The PDK used here is ASAP7 with modified .lib files: the timing, capacitance and power values were changed, while the .lef, .gds and wire RC files are unchanged. All results below are for the modified .lib, and differ from what the original PDK gives.

[src/rtl/lieat_bjp_bht_ctrl_pkg.sv]
// Shared definitions for the branch history table controller.
// Holds table geometry defaults, 2-bit counter encodings and clear-FSM state codes.
// No ports; imported by lieat_bjp_bht_ctrl and lieat_bht_satcnt2.
package lieat_bjp_bht_ctrl_pkg;

  localparam int XLEN      = 32;
  localparam int BHT_IDX   = 5;
  localparam int BHT_DEPTH = 1 << BHT_IDX;

  // Direction counter encoding: bit[1] is the predicted direction.
  typedef enum logic [1:0] {
    BHT_SNT = 2'b00,
    BHT_WNT = 2'b01,
    BHT_WT  = 2'b10,
    BHT_ST  = 2'b11
  } bht_cnt_e;

  typedef enum logic {
    BHT_IDLE  = 1'b0,
    BHT_SWEEP = 1'b1
  } bht_state_e;

endpackage

[src/rtl/lieat_bjp_bht_ctrl_satcnt2.sv]
// One 2-bit saturating direction counter (SNT/WNT/WT/ST), reset and init to WNT.
// Ports: clock, reset (sync active-low), init (highest priority), inc, dec, cnt (registered value).
// Latency: updates are visible one cycle after the sampling edge; no backpressure.
module lieat_bht_satcnt2 (
  input  logic       clock,
  input  logic       reset,
  input  logic       init,
  input  logic       inc,
  input  logic       dec,
  output logic [1:0] cnt
);
  import lieat_bjp_bht_ctrl_pkg::*;

  logic [1:0] r_cnt;

  always_ff @(posedge clock) begin
    if (!reset) begin
      r_cnt <= BHT_WNT;
    end else if (init) begin
      r_cnt <= BHT_WNT;
    end else if (inc && (r_cnt != BHT_ST)) begin
      r_cnt <= r_cnt + 2'd1;
    end else if (dec && (r_cnt != BHT_SNT)) begin
      r_cnt <= r_cnt - 2'd1;
    end
  end

  assign cnt = r_cnt;

endmodule

[src/rtl/lieat_bjp_bht_ctrl.sv]
// Branch history table: per-cycle IFU direction lookup, BJP-driven training, clear sweep, perf counters.
// Ports: clock/reset; ifu_lkp_* lookup; bjp_prdt_* training/flush; bht_en/bht_clear/bht_busy control; perf_* counters.
// Latency: lookup is combinational from registered state (no bypass); training visible next cycle; no backpressure.
module lieat_bjp_bht_ctrl #(
  parameter int BHT_DEPTH = lieat_bjp_bht_ctrl_pkg::BHT_DEPTH,
  parameter int BHT_IDX   = lieat_bjp_bht_ctrl_pkg::BHT_IDX,
  parameter int CNT_W     = 32
) (
  input  logic                                    clock,
  input  logic                                    reset,
  input  logic                                    ifu_lkp_valid,
  input  logic [lieat_bjp_bht_ctrl_pkg::XLEN-1:0] ifu_lkp_pc,
  output logic                                    ifu_lkp_taken,
  output logic                                    ifu_lkp_hit_upd,
  input  logic                                    bjp_prdt_en,
  input  logic [BHT_IDX-1:0]                      bjp_prdt_index,
  input  logic                                    bjp_prdt_res,
  input  logic                                    bjp_prdt_flush,
  input  logic                                    bht_en,
  input  logic                                    bht_clear,
  output logic                                    bht_busy,
  output logic [CNT_W-1:0]                        perf_br_cnt,
  output logic [CNT_W-1:0]                        perf_mis_cnt
);
  import lieat_bjp_bht_ctrl_pkg::*;

  bht_state_e         r_state;
  bht_state_e         w_state_nxt;
  logic [BHT_IDX-1:0] r_ptr;
  logic [BHT_IDX-1:0] w_ptr_nxt;
  logic [CNT_W-1:0]   r_br_cnt;
  logic [CNT_W-1:0]   r_mis_cnt;

  logic [BHT_IDX-1:0] w_lkp_idx;
  logic               w_busy;
  logic               w_train;
  logic [1:0]         w_cnt [BHT_DEPTH];
  logic               w_unused_pc;

  assign w_lkp_idx   = ifu_lkp_pc[BHT_IDX+1:2];
  assign w_unused_pc = ^{ifu_lkp_pc[XLEN-1:BHT_IDX+2], ifu_lkp_pc[1:0]};
  assign w_busy      = (r_state == BHT_SWEEP);
  // Training is dropped while the table is disabled or being swept.
  assign w_train     = bjp_prdt_en & bht_en & ~w_busy;

  for (genvar g = 0; g < BHT_DEPTH; g++) begin : g_cnt
    logic w_sel;
    assign w_sel = (bjp_prdt_index == BHT_IDX'(g));

    lieat_bht_satcnt2 u_cnt (
      .clock (clock),
      .reset (reset),
      .init  (w_busy && (r_ptr == BHT_IDX'(g))),
      .inc   (w_train &  bjp_prdt_res & w_sel),
      .dec   (w_train & ~bjp_prdt_res & w_sel),
      .cnt   (w_cnt[g])
    );
  end

  // Read the registered table: a same-cycle update to the same index is not forwarded.
  assign ifu_lkp_taken   = bht_en & ~w_busy & ifu_lkp_valid & w_cnt[w_lkp_idx][1];
  assign ifu_lkp_hit_upd = ifu_lkp_valid & bjp_prdt_en & (w_lkp_idx == bjp_prdt_index);
  assign bht_busy        = w_busy;

  // Clear FSM
  always_ff @(posedge clock) begin
    if (!reset) begin
      r_state <= BHT_IDLE;
      r_ptr   <= '0;
    end else begin
      r_state <= w_state_nxt;
      r_ptr   <= w_ptr_nxt;
    end
  end

  always_comb begin
    w_state_nxt = r_state;
    w_ptr_nxt   = r_ptr;
    case (r_state)
      BHT_IDLE: begin
        if (bht_clear) begin
          w_state_nxt = BHT_SWEEP;
          w_ptr_nxt   = '0;
        end
      end
      BHT_SWEEP: begin
        if (bht_clear) begin
          // A new clear restarts the sweep from entry 0.
          w_ptr_nxt = '0;
        end else if (r_ptr == BHT_IDX'(BHT_DEPTH - 1)) begin
          w_state_nxt = BHT_IDLE;
          w_ptr_nxt   = '0;
        end else begin
          w_ptr_nxt = r_ptr + BHT_IDX'(1);
        end
      end
      default: begin
        w_state_nxt = BHT_IDLE;
        w_ptr_nxt   = '0;
      end
    endcase
  end

  // Performance counters: saturating, untouched by bht_clear or bht_en.
  always_ff @(posedge clock) begin
    if (!reset) begin
      r_br_cnt  <= '0;
      r_mis_cnt <= '0;
    end else begin
      if (bjp_prdt_en && (r_br_cnt != '1)) begin
        r_br_cnt <= r_br_cnt + CNT_W'(1);
      end
      if (bjp_prdt_en && bjp_prdt_flush && (r_mis_cnt != '1)) begin
        r_mis_cnt <= r_mis_cnt + CNT_W'(1);
      end
    end
  end

  assign perf_br_cnt  = r_br_cnt;
  assign perf_mis_cnt = r_mis_cnt;

endmodule

[config.mk]
export PLATFORM = asap7
export DESIGN_NAME = lieat_bjp_bht_ctrl
export DESIGN_NICKNAME = d
export VERILOG_FILES = /design/src/rtl/lieat_bjp_bht_ctrl_pkg.sv /design/src/rtl/lieat_bjp_bht_ctrl_satcnt2.sv /design/src/rtl/lieat_bjp_bht_ctrl.sv
export SDC_FILE = /design/constraint.sdc
export NUM_CORES = 1
export LEC_CHECK = 0
export BUFFER_PORTS_ARGS = -buffer_cell BUFx2_ASAP7_75t_R
export CORE_MARGIN = 1
export CORE_UTILIZATION = 45
export CORNER = WC
export CTS_CLUSTER_DIAMETER = 10
export CTS_CLUSTER_SIZE = 28
export DETAILED_ROUTE_END_ITERATION = 16
export HOLD_SLACK_MARGIN = 8.0
export PLACE_DENSITY_LB_ADDON = 0.05
export SLEW_MARGIN = 0
export SYNTH_ARGS = -nofsm -noshare
export SYNTH_HDL_FRONTEND = slang
export SYNTH_SLANG_ARGS = --single-unit
export WC_NLDM_LIB_FILES = /design/modified/asap7sc7p5t_AO_RVT_SS_nldm_211120.lib /design/modified/asap7sc7p5t_INVBUF_RVT_SS_nldm_220122.lib /design/modified/asap7sc7p5t_OA_RVT_SS_nldm_211120.lib /design/modified/asap7sc7p5t_SIMPLE_RVT_SS_nldm_211120.lib /design/modified/asap7sc7p5t_SEQ_RVT_SS_nldm_220123.lib
[constraint.sdc]
# times in ps, capacitances in fF
create_clock -name clock -period 790 [get_ports clock]
set_clock_uncertainty 10 [all_clocks]
set_input_delay 39.5 -clock clock [delete_from_list [all_inputs] [get_ports clock]]
set_output_delay 39.5 -clock clock [all_outputs]
set_load 3 [all_outputs]
[asap7_excerpts/config.mk]
# From asap7/config.mk (excerpt)
# The design's config.mk overrides what is set with ?=.
export DONT_USE_CELLS          = *x1p*_ASAP7* *xp*_ASAP7*
export DONT_USE_CELLS          += SDF* ICG*
export IO_PLACER_H             ?= M4
export IO_PLACER_V             ?= M5
export PLACE_DENSITY ?= 0.60
export MIN_ROUTING_LAYER       ?= M2
export MIN_CLK_ROUTING_LAYER   ?= M4
export MAX_ROUTING_LAYER       ?= M7
[asap7_excerpts/tech.lef]
# From asap7/lef/asap7_tech_1x_201209.lef (excerpt)
LAYER M1
  TYPE ROUTING ;
  DIRECTION VERTICAL ;
  PITCH 0.036 ;
  WIDTH 0.018 ;
END M1
LAYER M2
  TYPE ROUTING ;
  DIRECTION HORIZONTAL ;
  WIDTH 0.018 ;
  PITCH 0.045 0.036 ;
END M2
LAYER M3
  TYPE ROUTING ;
  DIRECTION VERTICAL ;
  PITCH 0.036 ;
  WIDTH 0.018 ;
END M3
LAYER M4
  TYPE ROUTING ;
  DIRECTION HORIZONTAL ;
  PITCH 0.048 ;
  WIDTH 0.024 ;
END M4
LAYER M5
  TYPE ROUTING ;
  DIRECTION VERTICAL ;
  PITCH 0.048 ;
  WIDTH 0.024 ;
END M5
LAYER M6
  TYPE ROUTING ;
  DIRECTION HORIZONTAL ;
  PITCH 0.064 ;
  WIDTH 0.032 ;
END M6
LAYER M7
  TYPE ROUTING ;
  DIRECTION VERTICAL ;
  PITCH 0.064 ;
  WIDTH 0.032 ;
  TYPE ROUTING ;
  DIRECTION VERTICAL ;
END M7
# From asap7/lef/asap7sc7p5t_28_R_1x_220121a.lef (excerpt)
SITE asap7sc7p5t
  CLASS CORE ;
  SIZE 0.054 BY 0.270 ;
END asap7sc7p5t
[asap7_excerpts/setRC.tcl]
# From asap7/setRC.tcl (excerpt)
# Resistance in kohm and capacitance in fF, per um of wire. Final timing uses extracted values instead.
set_layer_rc -layer M2 -resistance 4.62311E-02 -capacitance 1.84542E-01
set_layer_rc -layer M3 -resistance 3.63251E-02 -capacitance 1.53955E-01
set_layer_rc -layer M4 -resistance 2.03083E-02 -capacitance 1.89434E-01
set_layer_rc -layer M5 -resistance 1.93005E-02 -capacitance 1.71593E-01
set_layer_rc -layer M6 -resistance 1.18619E-02 -capacitance 1.76146E-01
set_layer_rc -layer M7 -resistance 1.25311E-02 -capacitance 1.47030E-01
set_wire_rc -signal -resistance 3.23151E-02 -capacitance 1.73323E-01
set_wire_rc -clock -resistance 5.13971E-02 -capacitance 1.44549E-01
[asap7_excerpts/modified/cells.lib]
/* Modified .lib (not the original ASAP7 values) */
/* Excerpt of the modified library that the flow read. Cells: for some kinds of gate, the type with
   the most total area after synthesis of run 1. It also covers part of the worst setup path after
   synthesis of run 1. Delay tables are given for some arcs of that path, cut to the rows and
   columns near its slews and loads. The other tables are samples, cut to their first index points.
   All files have the units and conditions of the first. Everything else is left out. */
/* /design/modified/asap7sc7p5t_AO_RVT_SS_nldm_211120.lib (modified) */
library (asap7sc7p5t_AO_RVT_SS_nldm_211120) {
  delay_model : table_lookup;
  capacitive_load_unit (1,ff);
  leakage_power_unit : "1pW";
  time_unit : "1ps";
  voltage_unit : "1V";
  nom_voltage : 0.63;
  lu_table_template (delay_template_7x7_x1) {
    variable_1 : input_net_transition;
    variable_2 : total_output_net_capacitance;
  }
  power_lut_template (power_template_7x7_x1) {
    variable_1 : input_transition_time;
    variable_2 : total_output_net_capacitance;
  }
  cell (AO21x1_ASAP7_75t_R) {
    area : 0.08748;
    leakage_power () {
      value : 1483.88;
    }
    pin (Y) {
      direction : output;
      function : "(A1 * A2) + (B)";
      max_capacitance : 46.08;
      timing () {
        related_pin : "A1";
        timing_sense : positive_unate;
        timing_type : combinational;
        cell_rise (delay_template_7x7_x1) {
          index_1 ("5, 10, 20");
          index_2 ("0.72, 1.44, 2.88");
          values ( \
            "28.4553, 34.5103, 45.6662", \
            "29.9114, 35.9701, 47.1243", \
            "32.7278, 38.7469, 49.9048" \
          );
        }
      }
      internal_power () {
        related_pin : "B";
        when : "(!A1 * !A2)";
        rise_power (power_template_7x7_x1) {
          index_1 ("5, 10");
          index_2 ("0.72, 1.44");
          values ( \
            "0.0644026, 0.0665153", \
            "0.062537, 0.0647315" \
          );
        }
      }
    }
    pin (A1) {
      direction : input;
      capacitance : 0.529941;
    }
    pin (A2) {
      direction : input;
      capacitance : 0.5441;
    }
    pin (B) {
      direction : input;
      capacitance : 0.545015;
    }
  }
}
/* /design/modified/asap7sc7p5t_INVBUF_RVT_SS_nldm_220122.lib (modified) */
library (asap7sc7p5t_INVBUF_RVT_SS_nldm_211120) {
  lu_table_template (delay_template_7x7_x1) {
    variable_1 : input_net_transition;
    variable_2 : total_output_net_capacitance;
  }
  power_lut_template (power_template_7x7_x1) {
    variable_1 : input_transition_time;
    variable_2 : total_output_net_capacitance;
  }
  cell (BUFx2_ASAP7_75t_R) {
    area : 0.0729;
    leakage_power () {
      value : 1112.68;
    }
    pin (Y) {
      direction : output;
      function : "A";
      max_capacitance : 92.16;
      internal_power () {
        related_pin : "A";
        rise_power (power_template_7x7_x1) {
          index_1 ("5, 10, 20");
          index_2 ("1.44, 2.88, 5.76");
          values ( \
            "0.0739444, 0.0773123, 0.0799481", \
            "0.0729221, 0.0761773, 0.0788411", \
            "0.070673, 0.0734314, 0.0762437" \
          );
        }
      }
    }
    pin (A) {
      direction : input;
      capacitance : 0.440655;
    }
  }
  cell (BUFx3_ASAP7_75t_R) {
    area : 0.08748;
    pin (Y) {
      direction : output;
      function : "A";
      max_capacitance : 92.16;
      timing () {
        related_pin : "A";
        timing_sense : positive_unate;
        timing_type : combinational;
        cell_rise (delay_template_7x7_x1) {
          index_1 ("10, 20, 40");
          index_2 ("1.44, 2.88, 5.76");
          values ( \
            "31.1018, 36.1011, 45.0176", \
            "36.1003, 41.0665, 49.9706", \
            "45.0186, 50.042, 58.9061" \
          );
        }
      }
    }
    pin (A) {
      direction : input;
      capacitance : 0.511305;
    }
  }
  cell (INVx1_ASAP7_75t_R) {
    area : 0.04374;
    leakage_power () {
      value : 615.227;
    }
    pin (Y) {
      direction : output;
      function : "!A";
      max_capacitance : 46.08;
      timing () {
        related_pin : "A";
        timing_sense : negative_unate;
        timing_type : combinational;
        cell_rise (delay_template_7x7_x1) {
          index_1 ("5, 10");
          index_2 ("0.72, 1.44");
          values ( \
            "8.84307, 13.0147", \
            "10.4179, 14.6183" \
          );
        }
      }
    }
    pin (A) {
      direction : input;
      capacitance : 0.654006;
    }
  }
}
/* /design/modified/asap7sc7p5t_OA_RVT_SS_nldm_211120.lib (modified) */
library (asap7sc7p5t_OA_RVT_SS_nldm_211120) {
  lu_table_template (delay_template_7x7_x1) {
    variable_1 : input_net_transition;
    variable_2 : total_output_net_capacitance;
  }
  cell (OA31x2_ASAP7_75t_R) {
    area : 0.2187;
    pin (Y) {
      direction : output;
      function : "(A1 * B1) + (A2 * B1) + (A3 * B1)";
      max_capacitance : 92.16;
      timing () {
        related_pin : "A2";
        timing_sense : positive_unate;
        timing_type : combinational;
        cell_fall (delay_template_7x7_x1) {
          index_1 ("10, 20");
          index_2 ("5.76, 11.52, 23.04");
          values ( \
            "63.8647, 82.5938, 117.615", \
            "66.6386, 85.384, 120.413" \
          );
        }
      }
    }
    pin (A1) {
      direction : input;
      capacitance : 0.640497;
    }
    pin (A2) {
      direction : input;
      capacitance : 0.643819;
    }
    pin (A3) {
      direction : input;
      capacitance : 0.78319;
    }
    pin (B1) {
      direction : input;
      capacitance : 0.363603;
    }
  }
  cell (OAI21x1_ASAP7_75t_R) {
    area : 0.11664;
    leakage_power () {
      value : 1680.1;
    }
    pin (Y) {
      direction : output;
      function : "(!A1 * !A2) + (!B)";
      max_capacitance : 46.08;
    }
    pin (A1) {
      direction : input;
      capacitance : 0.802027;
    }
    pin (A2) {
      direction : input;
      capacitance : 0.682006;
    }
    pin (B) {
      direction : input;
      capacitance : 0.910697;
    }
  }
}
/* /design/modified/asap7sc7p5t_SIMPLE_RVT_SS_nldm_211120.lib (modified) */
library (asap7sc7p5t_SIMPLE_RVT_SS_nldm_211120) {
  lu_table_template (delay_template_7x7_x1) {
    variable_1 : input_net_transition;
    variable_2 : total_output_net_capacitance;
  }
  cell (AND3x1_ASAP7_75t_R) {
    area : 0.08748;
    leakage_power () {
      value : 1206.24;
    }
    pin (Y) {
      direction : output;
      function : "(A * B * C)";
      max_capacitance : 46.08;
      timing () {
        related_pin : "B";
        timing_sense : positive_unate;
        timing_type : combinational;
        cell_rise (delay_template_7x7_x1) {
          index_1 ("20, 40, 80, 160");
          index_2 ("0.72, 1.44");
          values ( \
            "42.2184, 48.8568", \
            "47.5495, 54.1519", \
            "56.1872, 63.0684", \
            "69.0722, 76.2012" \
          );
        }
      }
    }
    pin (A) {
      direction : input;
      capacitance : 0.438934;
    }
    pin (B) {
      direction : input;
      capacitance : 0.408906;
    }
    pin (C) {
      direction : input;
      capacitance : 0.408274;
    }
  }
  cell (NAND2x1_ASAP7_75t_R) {
    area : 0.08748;
    leakage_power () {
      value : 693.532;
    }
    pin (Y) {
      direction : output;
      function : "(!A) + (!B)";
      max_capacitance : 46.08;
    }
    pin (A) {
      direction : input;
      capacitance : 0.860156;
    }
    pin (B) {
      direction : input;
      capacitance : 0.859733;
    }
  }
  cell (NAND3x1_ASAP7_75t_R) {
    area : 0.16038;
    pin (Y) {
      direction : output;
      function : "(!A) + (!B) + (!C)";
      max_capacitance : 46.08;
      timing () {
        related_pin : "B";
        timing_sense : negative_unate;
        timing_type : combinational;
        cell_rise (delay_template_7x7_x1) {
          index_1 ("20, 40, 80");
          index_2 ("0.72, 1.44, 2.88");
          values ( \
            "23.4938, 28.5169, 38.4046", \
            "30.7861, 36.0899, 45.81", \
            "41.6364, 48.7082, 60.7692" \
          );
        }
      }
    }
    pin (A) {
      direction : input;
      capacitance : 1.12093;
    }
    pin (B) {
      direction : input;
      capacitance : 1.08913;
    }
    pin (C) {
      direction : input;
      capacitance : 1.04093;
    }
  }
  cell (NOR2x1_ASAP7_75t_R) {
    area : 0.08748;
    leakage_power () {
      value : 703.316;
    }
    pin (Y) {
      direction : output;
      function : "(!A * !B)";
      max_capacitance : 46.08;
      timing () {
        related_pin : "A";
        timing_sense : negative_unate;
        timing_type : combinational;
        cell_rise (delay_template_7x7_x1) {
          index_1 ("5, 10");
          index_2 ("0.72, 1.44");
          values ( \
            "13.3869, 17.851", \
            "14.9537, 19.4509" \
          );
        }
      }
    }
    pin (A) {
      direction : input;
      capacitance : 0.874391;
    }
    pin (B) {
      direction : input;
      capacitance : 0.888758;
    }
  }
  cell (OR3x1_ASAP7_75t_R) {
    area : 0.08748;
    leakage_power () {
      value : 1021.48;
    }
    pin (Y) {
      direction : output;
      function : "(A) + (B) + (C)";
      max_capacitance : 46.08;
    }
    pin (A) {
      direction : input;
      capacitance : 0.505245;
    }
    pin (B) {
      direction : input;
      capacitance : 0.470031;
    }
    pin (C) {
      direction : input;
      capacitance : 0.47051;
    }
  }
  cell (OR5x1_ASAP7_75t_R) {
    area : 0.11664;
    pin (Y) {
      direction : output;
      function : "(A) + (B) + (C) + (D) + (E)";
      max_capacitance : 46.08;
      timing () {
        related_pin : "D";
        timing_sense : positive_unate;
        timing_type : combinational;
        cell_fall (delay_template_7x7_x1) {
          index_1 ("20, 40, 80");
          index_2 ("0.72, 1.44");
          values ( \
            "60.2758, 66.1565", \
            "63.0079, 68.8839", \
            "67.7147, 73.5956" \
          );
        }
      }
    }
    pin (A) {
      direction : input;
      capacitance : 0.444413;
    }
    pin (B) {
      direction : input;
      capacitance : 0.39996;
    }
    pin (C) {
      direction : input;
      capacitance : 0.398538;
    }
    pin (D) {
      direction : input;
      capacitance : 0.399716;
    }
    pin (E) {
      direction : input;
      capacitance : 0.433936;
    }
  }
  cell (XNOR2x2_ASAP7_75t_R) {
    area : 0.16038;
    leakage_power () {
      value : 2099.17;
    }
    pin (Y) {
      direction : output;
      function : "(A * B) + (!A * !B)";
      max_capacitance : 92.16;
      timing () {
        related_pin : "A";
        timing_sense : positive_unate;
        timing_type : combinational;
        when : "B";
        cell_rise (delay_template_7x7_x1) {
          index_1 ("5, 10");
          index_2 ("1.44, 2.88, 5.76");
          values ( \
            "39.9601, 47.3348, 60.0769", \
            "41.6185, 48.9957, 61.7391" \
          );
        }
      }
    }
    pin (A) {
      direction : input;
      capacitance : 0.80295;
    }
    pin (B) {
      direction : input;
      capacitance : 0.764324;
    }
  }
}
/* /design/modified/asap7sc7p5t_SEQ_RVT_SS_nldm_220123.lib (modified) */
library (asap7sc7p5t_SEQ_RVT_SS_nldm_220123) {
  lu_table_template (delay_template_7x7) {
    variable_1 : input_net_transition;
    variable_2 : total_output_net_capacitance;
  }
  power_lut_template (passive_power_template_7x1) {
    variable_1 : input_transition_time;
  }
  cell (DFFHQNx1_ASAP7_75t_R) {
    area : 0.2916;
    leakage_power () {
      value : 1763.01;
    }
    pin (QN) {
      direction : output;
      function : "IQN";
      max_capacitance : 46.08;
      timing () {
        related_pin : "CLK";
        timing_sense : non_unate;
        timing_type : rising_edge;
        cell_fall (delay_template_7x7) {
          index_1 ("5, 10");
          index_2 ("2.88, 5.76, 11.52");
          values ( \
            "77.6833, 94.0573, 120.888", \
            "79.2499, 95.6286, 122.455" \
          );
        }
      }
    }
    pin (CLK) {
      direction : input;
      capacitance : 0.482369;
      internal_power () {
        when : "(!D * !QN)";
        fall_power (passive_power_template_7x1) {
          index_1 ("5, 10, 20");
          values ( \
            "0.28432, 0.282995, 0.280414" \
          );
        }
      }
    }
    pin (D) {
      direction : input;
      capacitance : 0.566704;
    }
    ff (IQN,IQNN) {
      clocked_on : "CLK";
      next_state : "!D";
    }
  }
}
# results with the modified .lib
-- Word-level counts from Yosys, hierarchy flattened
Index checks and enable logic that the tools add are counted.
- register bits after elaboration: 134
- latch bits: 0
- RAM bits: 0
- ROM bits: 0
- bits of input ports: 45
- output and inout bits: 67
- word-level logic and storage cells: 551
- memories: 0
- add/sub/neg operators: 67
- multipliers: 0
- divide/modulo/power cells: 0
- magnitude comparators: 1
- equality and inequality tests: 98
- shifts and indexed selects: 0
- muxes and demuxes: 75
- bitwise logic cells: 77
- reduce and logical (&&, ||, !) cells: 197
- operator list (operator ; number):
    $eq A5 B5 Y1 const B ; 32
    $mux W2 ; 66
    $reduce_bool A2 Y1 ; 64
    $logic_and A1 B1 Y1 ; 99
    $eq A5 B4 Y1 const B ; 16
    $and A1 B1 Y1 ; 73
    $ne A2 B2 Y1 const B ; 33
    $add A2 B1 Y2 const B ; 32
    $add A32 B1 Y32 const B ; 2
    $ne A32 B32 Y1 const B ; 2
    $reduce_or A2 Y1 ; 32
    $sub A2 B1 Y2 const B ; 32
    $eq A5 B3 Y1 const B ; 8
    $eq A5 B2 Y1 const B ; 4
    $mux W5 ; 3
    $bmux W2 S5 ; 1
    $eq A5 B1 Y1 const B ; 2
    $logic_not A5 Y1 ; 2
    $pmux W5 S2 ; 1
    $ge A6 B6 Y1 const B ; 1
    $not A5 Y6 ; 1
    $add A5 B1 Y5 const B ; 1
    $eq A5 B5 Y1 ; 1
    $mux W1 ; 3
    other kinds (2) ; 4

-- Longest topological paths before layout
Gate-level depths: netlist of run 1.
- depth after elaboration: 7
- depth in mapped cells: 8
- mapped depth without buffers: 5

-- By module
A second synthesis of run 1 with hierarchy kept.
- cells, all modules: 1201
- area total of the unflattened synthesis: 133.247 um^2
- by module, submodules not included (module ; instances ; cells each ; area an instance (um^2) ; seq. area each (um^2)):
    lieat_bjp_bht_ctrl ; 1 ; 785 ; 82.858 ; 20.412
    lieat_bht_satcnt2 ; 32 ; 13 ; 1.575 ; 0.583

-- Worst setup path before layout of run 1
OpenSTA, ideal clock, no wires.
- path type: register to register
- start point: reg r_mis_cnt[18], in the netlist perf_mis_cnt[18]
- end point: reg r_mis_cnt[3], in the netlist perf_mis_cnt[3]
- setup time: 24.3 ps
- arrival: 503.2 ps
- required time: 755.7 ps
- slack: 252.5 ps
- cell stages (with the launch flop): 9
- path buffers: 3
- clock period less this slack: 537.5 ps
- path through: DFFHQNx1 > OR5x2 > OR5x1 > BUFx6f > OA31x2 > BUFx6f > NAND3x1 > AND3x1 > BUFx3
- word-level cells in the longest chain between the ends: 2
- ends and longest elaborated chain (element ; line ; source):
    start, declared ; lieat_bjp_bht_ctrl.sv:32 ; logic [CNT_W-1:0] r_mis_cnt;
    start signal, assigned ; lieat_bjp_bht_ctrl.sv:114 ; r_mis_cnt <= r_mis_cnt + CNT_W'(1);
    $ne A32 B32 Y1 ; lieat_bjp_bht_ctrl.sv:113 ; if (bjp_prdt_en && bjp_prdt_flush && (r_mis_cnt != '1)) begin
    $logic_and A1 B1 Y1 ; lieat_bjp_bht_ctrl.sv:113 ;
Every way passes these cells.
A chain may end at the register's enable or synchronous reset.

-- Worst setup path after layout of run 1
- start point: reg g_cnt[15].u_cnt.r_cnt[1]
- end point: out ifu_lkp_taken
- word-level cells in the longest chain between the ends: 4
- ends and longest elaborated chain (element ; line ; source):
    start, declared ; lieat_bjp_bht_ctrl_satcnt2.sv:14 ; logic [1:0] r_cnt;
    start signal, assigned ; lieat_bjp_bht_ctrl_satcnt2.sv:22 ; r_cnt <= r_cnt + 2'd1;
    start signal, assigned ; lieat_bjp_bht_ctrl_satcnt2.sv:24 ; r_cnt <= r_cnt - 2'd1;
    $bmux W2 S5 ; lieat_bjp_bht_ctrl.sv:61 ; assign ifu_lkp_taken = bht_en & ~w_busy & ifu_lkp_valid & w_cnt[w_lkp_idx][1];
    $mux W2 (implied by the code) (2 in a row) ; lieat_bjp_bht_ctrl.sv:61 ;
    $and A1 B1 Y1 ; lieat_bjp_bht_ctrl.sv:61 ;
    end, declared ; lieat_bjp_bht_ctrl.sv:13 ; output logic ifu_lkp_taken,
Every way passes these cells. The select of a mux whose other input is x is not followed.

-- Use of the excerpt's cells after synthesis of run 1
- instances and area (library cell ; number ; area of all instances (um^2)):
    DFFHQNx1 ; 134 ; 39.074
    BUFx2 ; 106 ; 7.727
    AO21x1 ; 84 ; 7.348
    INVx1 ; 140 ; 6.124
    AND3x1 ; 69 ; 6.036
    NAND2x1 ; 63 ; 5.511
    OAI21x1 ; 45 ; 5.249
    OR3x1 ; 59 ; 5.161
    NOR2x1 ; 30 ; 2.624
    OR5x1 ; 15 ; 1.750
    XNOR2x2 ; 7 ; 1.123
    OA31x2 ; 4 ; 0.875
    NAND3x1 ; 3 ; 0.481
    BUFx3 ; 3 ; 0.262
    other types (28) ; 354 ; 41.830
    all cells ; 1116 ; 131.176

-- Cell delays on the worst setup path before layout of run 1
OpenSTA, ideal clock, no wires.
- path type: register to register
- launch clock arrival: 0.0 ps
- arcs (library cell ; arc ; edges ; input slew (ps) ; fanout ; load capacitance (fF) ; arc delay (ps)):
    DFFHQNx1 ; CLK -> QN ; rise -> fall ; 0.0 ; 5 ; 3.05 ; 77.1
    OR5x2 ; C -> Y ; fall -> fall ; 48.6 ; 4 ; 2.39 ; 80.0
    OR5x1 ; D -> Y ; fall -> fall ; 31.8 ; 1 ; 0.97 ; 64.0
    BUFx6f ; A -> Y ; fall -> fall ; 24.1 ; 6 ; 4.16 ; 42.2
    OA31x2 ; A2 -> Y ; fall -> fall ; 19.3 ; 9 ; 6.53 ; 69.0
    BUFx6f ; A -> Y ; fall -> fall ; 55.1 ; 10 ; 8.33 ; 60.6
    NAND3x1 ; B -> Y ; fall -> rise ; 30.0 ; 2 ; 1.32 ; 31.4
    AND3x1 ; B -> Y ; rise -> rise ; 40.0 ; 1 ; 0.51 ; 45.6
    BUFx3 ; A -> Y ; rise -> rise ; 20.6 ; 1 ; 0.57 ; 33.3
- arrival: 503.2 ps
- required time: 755.7 ps
- slack: 252.5 ps

# results with the modified .lib
==> metrics.md, run 1 <==
| Metric | Value |
|---|---|
| Status | completed |
| Largest net degree at the start of global routing | 50 |
| Register area share after synthesis | 0.298 |
| VDD IR max | just under 0.001 V |
| Syn nets | ~1200 |
| Avg Inst Size Synth | between 0.1 and 0.15 µm² |
| Overflow after GRT | 0 |
| Synth Flop Type | DFFHQNx1 |
| Worst-path clk slew | 34 ps |
| Root buf cell | BUFx4 |
| Slew margin rel. | 0.190 |
| Fin. max-slew vios | 0 |
| Total number of H-tree levels | 4 |
| Top-count cell post-synth | INVx1 |
| GR Layer Usage M4 | 0.0242 |
| Tot GR Track Use | 0.0999 |
| Cell Area, Synth | 131 µm² |
| Worst-margin pin slew | 259 ps |
| Synth area leaders | DFFHQNx1 (30%), BUFx2 (5.9%), AO21x1 (5.6%), INVx1 (4.7%), AND3x1 (4.6%) |
| TritonCTS clock tree | built |
| Worst-skew pair later-pin latency | 170 ps |
| CP Class | flip-flop to primary output |
| Layer with the highest usage | M2 |
| Share of layout cells above drive strength 1 | 0.277 |
| Final setup violation count | 0 |
| Max Clock Freq | 1560 MHz |
| # port buffers | between 80 and 90 |
| Post-synth top area share | 0.298 |
| Initial core utilization | 0.461 |
| Yosys warns | 1 |
| Worst min path class | input port to flip-flop |
| Top cells by count, synth | INVx1 (140), DFFHQNx1 (134), BUFx2 (106), AO21x1 (84), AND3x1 (69) |
| DP HPWL | 2.10 mm |
| Sw Share | 0.381 |
| M2 GRT Util | 0.243 |
| Sink Count | 134 |
| Yosys reg bits | around 130 |
| Internal power | 167 µW |
| Pre-antenna DRT Iters | 4 |
| Max Fanout on Critical Path | 5 |
| Crit path arrival time | ~590 ps |
| Initial DRC count | 222 |
| TritonCTS buffer count | 17 |
| Fin Setup TNS | 0 ps |
| Die area | 364 µm² |
| LEAKAGE | 1310 nW |
| Max Cap Violations | 0 |
| Final worst path period share | 0.813 |
| Post-CTS Setup Inserts | 0 |
| Area grow syn2layout | 7.11% |
| Startpoint types | flip-flop |
| Diodes inserted | 0 |
| Vias in the first global route | 8994 |
| Site Rows | 62 |
| Cell taking the most area after synthesis | DFFHQNx1 |
| Endpoint type of the worst setup path | primary output |
| DRC Markers | 0 |
| Pwr Total | 271 µW |
| CP Data Required Time | 741 ps |
| Die height | 19.1 µm |
| Detailed-route wire length per cell | between 2 and 2.5 µm |
| P_sw | 104 µW |
| Max clock buf depth | 2 |
| GPL Wtd Cong | around 0.55 |
| Vias | 10100 |
| Comb pwr share | 0.127 |
| Die Width | 19.1 µm |
| Clock Power Share | 0.482 |
| Core area | 285 µm² |
| Final net count | 1171 |
| RSZ-0062 raised after global routing | no |
| Seq pwr share | 0.391 |
| Routed vias/inst | between 7 and 8 |
| Final min period | around 640 ps |
| I/O pins | 112 |
| Synth Instances | approximately 1100 |
| Endpoints failing hold | 0 |
| Placed Area | ~130 µm² |
| Post-synthesis async set-or-reset flop share | 0 |
| GR Util M3 | 0.199 |
| Fin area | 141 µm² |
| Post-synthesis cell type count | 42 |
| DRT Wirelength | 3.00 mm |
| First-pass GRT wire length | 4.67 mm |
| Pwr Density | 1930 nW/µm² |
| Antenna Nets Post-Route | 0 |
-- timing repair --
item                      4_1_cts  5_1_grt
hold endpoints to repair       45        0
hold buffers                   19        0
resized for setup               0        0
-- cells in the final DEF (no fill, tap or decap), types with 45 or more instances in the layout --
cell / instances
INVx1: 139
DFFHQNx1: 134
BUFx2: 102
AO21x1: 84
AND3x1: 69
NAND2x1: 63
OR3x1: 59
OA21x2: 49
OR4x1: 46
OAI21x1: 45
-- worst max-delay path, stage by stage (launching register included) --
cell and delay, ps:
DFFHQNx1 95, NAND2x1 20, OA211x2 80, AO221x1 61, OA21x2 47, OA211x2 69, BUFx2 54
-- metrics by stage --
stage / hold WS, ps / setup slack, ps / util / cells
after floorplan: 61.9 / 253 / - / 1116
after global placement: 66.5 / 229 / 0.465 / 1212
after detailed placement: 66.5 / 227 / 0.465 / 1212
after CTS: 9.90 / 142 / 0.493 / 1263
after global routing: 8.39 / 123 / 0.493 / 1263
final: 14.4 / 148 / 0.493 / 1263
-- final cells by class --
cell class / instances / area, µm²
multi-input combinational: 727 / 77.1
inverter: 140 / 6.14
timing repair buffer: 106 / 7.86
sequential: 134 / 39.1
tap: 124 / 3.62
clock buffer: 20 / 4.07
clock inverter: 12 / 2.70
fill: 1542 / 144
-- path summary, 6_finish.rpt --
kind	slack, ps	depth (start not counted)	end	start
max	148	6	ifu_lkp_taken	g_cnt[15].u_cnt.cnt[1]
min	14	5	bht_busy	bht_clear
max reg2reg	185	6	g_cnt[10].u_cnt.cnt[1]	bht_busy
min reg2reg	66	1	perf_mis_cnt[31]	perf_mis_cnt[31]
-- routing by layer --
| layer | wire [µm] | share of wire | up-vias |
|---|---|---|---|
| M1 | - | - | 3939 |
| M6 | 0 | 0 | 0 |
| M2 | 1270 | 0.42 | 5572 |
| M4 | 237 | 0.079 | 51 |
| M3 | 1450 | 0.48 | 524 |
| M5 | 42 | 0.014 | 2 |
| M7 | 0 | 0 | - |
-- cells by family (layout without fill, tap and decap cells) --
kind of cell              Yosys count  count (layout)  synth area share
and+or+nand+nor                   413             413             0.303
AOI/OAI and AO/OA                 306             306             0.275
buffers and inverters             255             278             0.115
DFF                               134             134             0.298
xor gates and xnor gates            8               8           0.00978
-- sequential cells by signal, summed over array words and instances (netlist names) --
register and cells:
g_cnt.u_cnt.cnt 64, perf_br_cnt 32, perf_mis_cnt 32, r_ptr 5
bht_busy 1
-- power groups by stage --
stage | clock (mW) | combinational [mW] | sequential (mW)
after floorplan | 0 | 0.0296 | 0.109
after global placement | 0 | 0.0337 | 0.110
after detailed placement | 0 | 0.0338 | 0.110
after CTS | 0.133 | 0.0345 | 0.106
after global routing | 0.138 | 0.0366 | 0.106
final | 0.131 | 0.0345 | 0.106
(Power assumes the default switching activity.)
==> run 2, diff against run 1 <==
Clock period 790 ps to 615 ps, I/O delays scaled along.
# results with the modified .lib
==> metrics.md, run 2 (same netlist as run 1, synthesis figures left out) <==
| Metric | Value |
|---|---|
| CP top delay family | compound AO/OA/AOI/OAI gates |
| Placed Area | 133 µm² (+0.40%) |
| Total number of H-tree levels | 4 (unchanged) |
| Final min period | 603 ps |
| Vias in the first global route | 8966 (-0.31%) |
| Hold Crit Depth | 5 (unchanged) |
| Startpoint types | flip-flop |
| Pre-antenna DRT Iters | 4 (unchanged) |
| Worst min path class | input port to flip-flop |
| Stages on the worst setup path | 6 (unchanged) |
| Area of the multi-input gates | 77.1 µm² (unchanged) |
| LEAKAGE | 1340 nW (+1.8%) |
| Max Cap Violations | 0 (unchanged) |
| Fin. max-slew vios | 0 (unchanged) |
| Max clock buf depth | 2 (unchanged) |
| DRC Markers | 0 (unchanged) |
| Final worst path period share | 0.981 |
| Diodes inserted | 0 (unchanged) |
| Commonest cells after routing, fill and taps aside | INVx1 (139), DFFHQNx1 (134), BUFx2 (110), AO21x1 (84), AND3x1 (69) |
| Fin Setup TNS | 0 ps (unchanged) |
| Share of layout cells above drive strength 1 | 0.287 (+0.0100) |
| Die area | 364 µm² (unchanged) |
| Die Width | 19.1 µm (unchanged) |
| Final net count | 1190 (+1.6%) |
| GPL Wtd Cong | 0.576 (+3.7%) |
| Overflow after GRT | 0 (unchanged) |
| Endpoints failing hold | 0 (unchanged) |
| Crit-path cells | NAND2x1, OA211x2, OR3x1, OA211x2, OA211x2, BUFx6f |
| M3 wire len | 1.44 mm (-0.41%) |
| Leading cell type in the layout, fill and taps excluded | INVx1 |
| Worst-margin pin slew | 235 ps (-24.0 ps) |
| Max Fanout on Critical Path | 5 (unchanged) |
| DP HPWL | 2.14 mm (+1.5%) |
| Largest register FFs | 64 (unchanged) |
| Reg2reg start | perf_br_cnt[1] |
| CP Data Required Time | 574 ps (-166 ps) |
| Tot GR Track Use | 0.101 (+0.000685) |
| Core area | 285 µm² (unchanged) |
| Area grow syn2layout | 7.59% |
| Worst setup path endpoint | ifu_lkp_taken |
| Final setup violation count | 0 (unchanged) |
| Endpoint type of the worst setup path | primary output |
| First-pass GRT wire length | 4.70 mm (+0.58%) |
| TritonCTS clock tree | built |
| Routed length on M2 | 1.31 mm (+3.6%) |
| Die height | 19.1 µm (unchanged) |
| CP peak stage delay | 90 ps (-5 ps) |
| Crit. Startpoint | g_cnt[17].u_cnt.cnt[1] |
| WP buf/inv | 1 (unchanged) |
| Detailed-route wire length per cell | 2.37 µm (-0.23%) |
| FILL cells | 1600 (+3.8%) |
| R2R depth | 6 (unchanged) |
| Worst-skew pair later-pin latency | 166 ps (-5 ps) |
| Status | completed |
| VDD IR max | 0.00122 V (+27%) |
| WL M4 | 226 µm (-4.6%) |
| Crit path arrival time | 562 ps (-30 ps) |
| Largest net degree at the start of global routing | 46 (-8.0%) |
| Reg2reg setup slack | 66 ps (-119 ps) |
| Worst path slowest cell | DFFHQNx1 |
| TritonCTS buffer count | 17 (unchanged) |
| I/O pins | 112 (unchanged) |
| Fin area | 141 µm² (+0.45%) |
| Worst-path clk slew | 31 ps (-3 ps) |
| Sink Count | 134 (unchanged) |
| Pwr Density | 2470 nW/µm² (+28%) |
| Initial core utilization | 0.461 (unchanged) |
| Antenna Nets Post-Route | 0 (unchanged) |
| Vias | 10100 (+0.49%) |
| DRT Wirelength | 3.03 mm (+1.0%) |
| Register Area | 39.1 µm² (unchanged) |
| Pwr Total | 348 µW (+28%) |
| Site Rows | 62 (unchanged) |
| Slew margin rel. | 0.265 (+0.0749) |
| # port buffers | 84 (unchanged) |
| Initial DRC count | 261 (+18%) |
| RSZ-0062 raised after global routing | yes |
| Root buf cell | BUFx4 |
| CP Class | flip-flop to primary output |
| Max Clock Freq | between 1500 and 2000 MHz |
| R2r endpoint | perf_br_cnt[29] |
| Crit path top cell by count | OA211x2 |
| Routed vias/inst | 7.93 (-0.77%) |
[run 2: cell count changes in the layout (fill, tap and decap cells not counted), sizes merged]
cell and delta:
BUF +22, CKINVDC -7, INV +1
[run 2: power breakdown]
group / internal, mW / switching (mW)
clock: 0.0816 / 0.0844
sequential: 0.132 / 0.00443
combinational: 0.0164 / 0.0282
total: 0.230 / 0.117
[run 2: worst min path at each step]
stage | startpoint | to
finish | bjp_prdt_index[3] | g_cnt[4].u_cnt.cnt[0]
floorplan | perf_mis_cnt[31] | perf_mis_cnt[31]
detailed placement | perf_mis_cnt[31] | perf_mis_cnt[31]
global placement | perf_mis_cnt[31] | perf_mis_cnt[31]
global route | bjp_prdt_index[3] | g_cnt[4].u_cnt.cnt[0]
CTS | bjp_prdt_index[3] | g_cnt[4].u_cnt.cnt[0]
[run 2: cell type report]
class,count,share of cell area
inverter,140,0.0435
clock buffer,23,0.0379
sequential,134,0.277
timing repair buffer,125,0.0670
tap,124,0.0256
clock inverter,6,0.00310
multi-input combinational,727,0.546
[run 2: timing repair]
item | in CTS | in global routing
pin swaps | 2 | 2
endpoints found under the setup margin | 1 | 1
setup buffers | 2 | 2
gates resized for setup | 3 | 0
hold endpoints to repair | 56 | 0
hold buffers | 28 | 0
[run 2: metrics by stage]
step	cells	setup WS (ps)	util	hold WS, ps
6_report	1279	11.8	0.496	18.2
5_1_grt	1279	-11.6	0.496	11.6
4_1_cts	1277	1.79	0.495	9.88
3_5_place_dp	1218	70.7	0.467	67.4
3_3_place_gp	1218	74.3	0.467	66.0
2_1_floorplan	1116	77.5	-	61.9
[run 2: metal layers]
layer | part of all wire | global-route usage | up-vias
M7 | 0 | 0 | -
M6 | 0 | 0 | 0
M5 | 0.014 | 0.0169 | 0
M4 | 0.075 | 0.0241 | 43
M3 | 0.48 | 0.197 | 508
M2 | 0.43 | 0.251 | 5612
M1 | - | - | 3974
[run 2: tightest hold or removal path, cell delays in order]
cell     delay (ps)
BUFx2            25
BUFx2            53
OR5x1            43
AO221x1          47
NAND2x1          12
==> run 3, diff against run 2 <==
Settings changed: PLACE_DENSITY from default to 0.66, PLACE_DENSITY_LB_ADDON 0.05 to default, SETUP_SLACK_MARGIN from default to 15.0.
# results with the modified .lib
==> metrics.md, run 3 (same netlist as run 1, synthesis figures left out) <==
| Metric | Value |
|---|---|
| Status | completed |
| Leading cell type in the layout, fill and taps excluded | INVx1 |
| First-pass GRT wire length | 4.58 mm (-2.4%) |
| Worst-path clk slew | 35 ps (+4 ps) |
| Final setup violation count | 0 (unchanged) |
| Total number of H-tree levels | 4 (unchanged) |
| Antenna Nets Post-Route | 0 (unchanged) |
| Max Fanout on Critical Path | 2 (-3) |
| LEAKAGE | 1350 nW (+0.71%) |
| Detailed-route wire length per cell | 2.29 µm (-3.3%) |
| Die Width | 19.1 µm (unchanged) |
| M3 wire len | 1.41 mm (-2.4%) |
| Final worst path period share | 0.975 (-0.00617) |
| Final min period | 599 ps (-3.79 ps) |
| Pre-antenna DRT Iters | 4 (unchanged) |
| Commonest cells after routing, fill and taps aside | INVx1 (140), DFFHQNx1 (134), BUFx2 (107), AO21x1 (84), AND3x1 (69) |
| Root buf cell | BUFx4 |
| DP HPWL | 2.07 mm (-3.0%) |
| Pwr Density | 2470 nW/µm² (+0.32%) |
| CP Data Required Time | 574 ps (about the same) |
| Top Metal Used | M5 |
| Fin Setup TNS | 0 ps (unchanged) |
| Tot GR Track Use | 0.0974 (-0.00327) |
| Crit path arrival time | 559 ps (-4 ps) |
| Max Clock Freq | 1670 MHz (+0.63%) |
| TritonCTS buffer count | 17 (unchanged) |
| Worst-skew pair later-pin latency | 166 ps (about the same) |
| Finished Core Util | 0.497 (+0.00102) |
| Core area | 285 µm² (unchanged) |
| Endpoints failing hold | 0 (unchanged) |
| Routed length on M2 | 1.21 mm (-8.1%) |
| Initial DRC count | 354 (+36%) |
| Final net count | 1196 (+0.50%) |
| Vias in the first global route | 9069 (+1.1%) |
| Routed vias/inst | 7.96 (+0.41%) |
| Endpoint type of the worst setup path | primary output |
| Reg2reg setup slack | 61 ps (-5 ps) |
| Worst-margin pin slew | 233 ps (-2.64 ps) |
| VDD IR max | 0.00134 V (+10%) |
| Largest register FFs | 64 (unchanged) |
| Placed Area | 133 µm² (+0.14%) |
| Die height | 19.1 µm (unchanged) |
| Pwr Total | 350 µW (+0.53%) |
| Fin area | 141 µm² (+0.21%) |
| Max clock buf depth | 2 (unchanged) |
| Share of layout cells above drive strength 1 | 0.292 (+0.00465) |
| Fin. max-slew vios | 0 (unchanged) |
| DRC Markers | 0 (unchanged) |
| Die area | 364 µm² (unchanged) |
| DRT Wirelength | 2.95 mm (-2.6%) |
| TritonCTS clock tree | built |
| Area grow syn2layout | 7.81% |
| RSZ-0062 raised after global routing | yes |
| Largest net degree at the start of global routing | 43 (-6.5%) |
| Diodes inserted | 0 (unchanged) |
| Overflow after GRT | 0 (unchanged) |
| GPL Wtd Cong | 0.571 (-0.83%) |
| WL M4 | 294 µm (+30%) |
| Slew margin rel. | 0.273 (+0.00824) |
| # port buffers | 84 (unchanged) |
| Worst min path class | input port to flip-flop |
| Sink Count | 134 (unchanged) |
| CP Class | flip-flop to primary output |
| Max Cap Violations | 0 (unchanged) |
| Startpoint types | flip-flop |
| Vias | 10300 (+1.1%) |
| Initial core utilization | 0.461 (unchanged) |
| Site Rows | 62 (unchanged) |
| I/O pins | 112 (unchanged) |
run 3: layout make-up:
cell class | instances | area [µm²]
clock buffer | 21 | 4.51
inverter | 140 | 6.12
fill | 1505 | 143
multi-input combinational | 727 | 77.1
timing repair buffer | 131 | 9.97
clock inverter | 11 | 1.08
sequential | 134 | 39.1
tap | 124 | 3.62
run 3: metal layers:
layer  vias to the layer above  GRT usage
M1                        3989          -
M2                        5621      0.245
M3                         593      0.190
M4                          47     0.0224
M5                           0     0.0161
M6                           0          0
M7                           -          0
run 3: timing repair:
action,in CTS,in global routing
setup buffers,2,8
endpoints found under the setup margin,1,1
hold buffers,25,0
hold endpoints to repair,51,0
pin swaps,2,0
gates resized for setup,3,0
run 3: worst max-delay path, stage by stage (launching register included):
cell      delay (ps)
DFFHQNx1          82
NAND2x1           19
OA211x2           80
AO21x1            42
OA211x2           59
OA211x2           66
BUFx6f            44
run 3: path summary, 6_finish.rpt:
| path | from | to | cells after the start |
|---|---|---|---|
| hold / removal | bjp_prdt_index[4] | g_cnt[7].u_cnt.cnt[1] | 5 |
| hold reg to reg | perf_mis_cnt[31] | perf_mis_cnt[31] | 1 |
| setup / recovery | g_cnt[21].u_cnt.cnt[1] | ifu_lkp_taken | 6 |
| setup reg to reg | perf_mis_cnt[18] | perf_mis_cnt[22] | 5 |
run 3: per-stage QoR:
stage | hold WS [ps] | std cells | setup WS [ps]
final | 19.9 | 1288 | 15.6
after global routing | 14.9 | 1288 | -4.48
after CTS | 12.0 | 1280 | 2.07
after detailed placement | 66.9 | 1221 | 77.4
after global placement | 66.8 | 1221 | 80.4
after floorplan | 61.9 | 1116 | 77.5
run 3: power breakdown:
part / switching (mW) / internal (mW) / total [mW]
clock: 0.0957 / 0.0722 / 0.168
combinational: 0.0280 / 0.0167 / 0.0458
sequential: 0.00441 / 0.131 / 0.136
total: 0.128 / 0.220 / 0.350
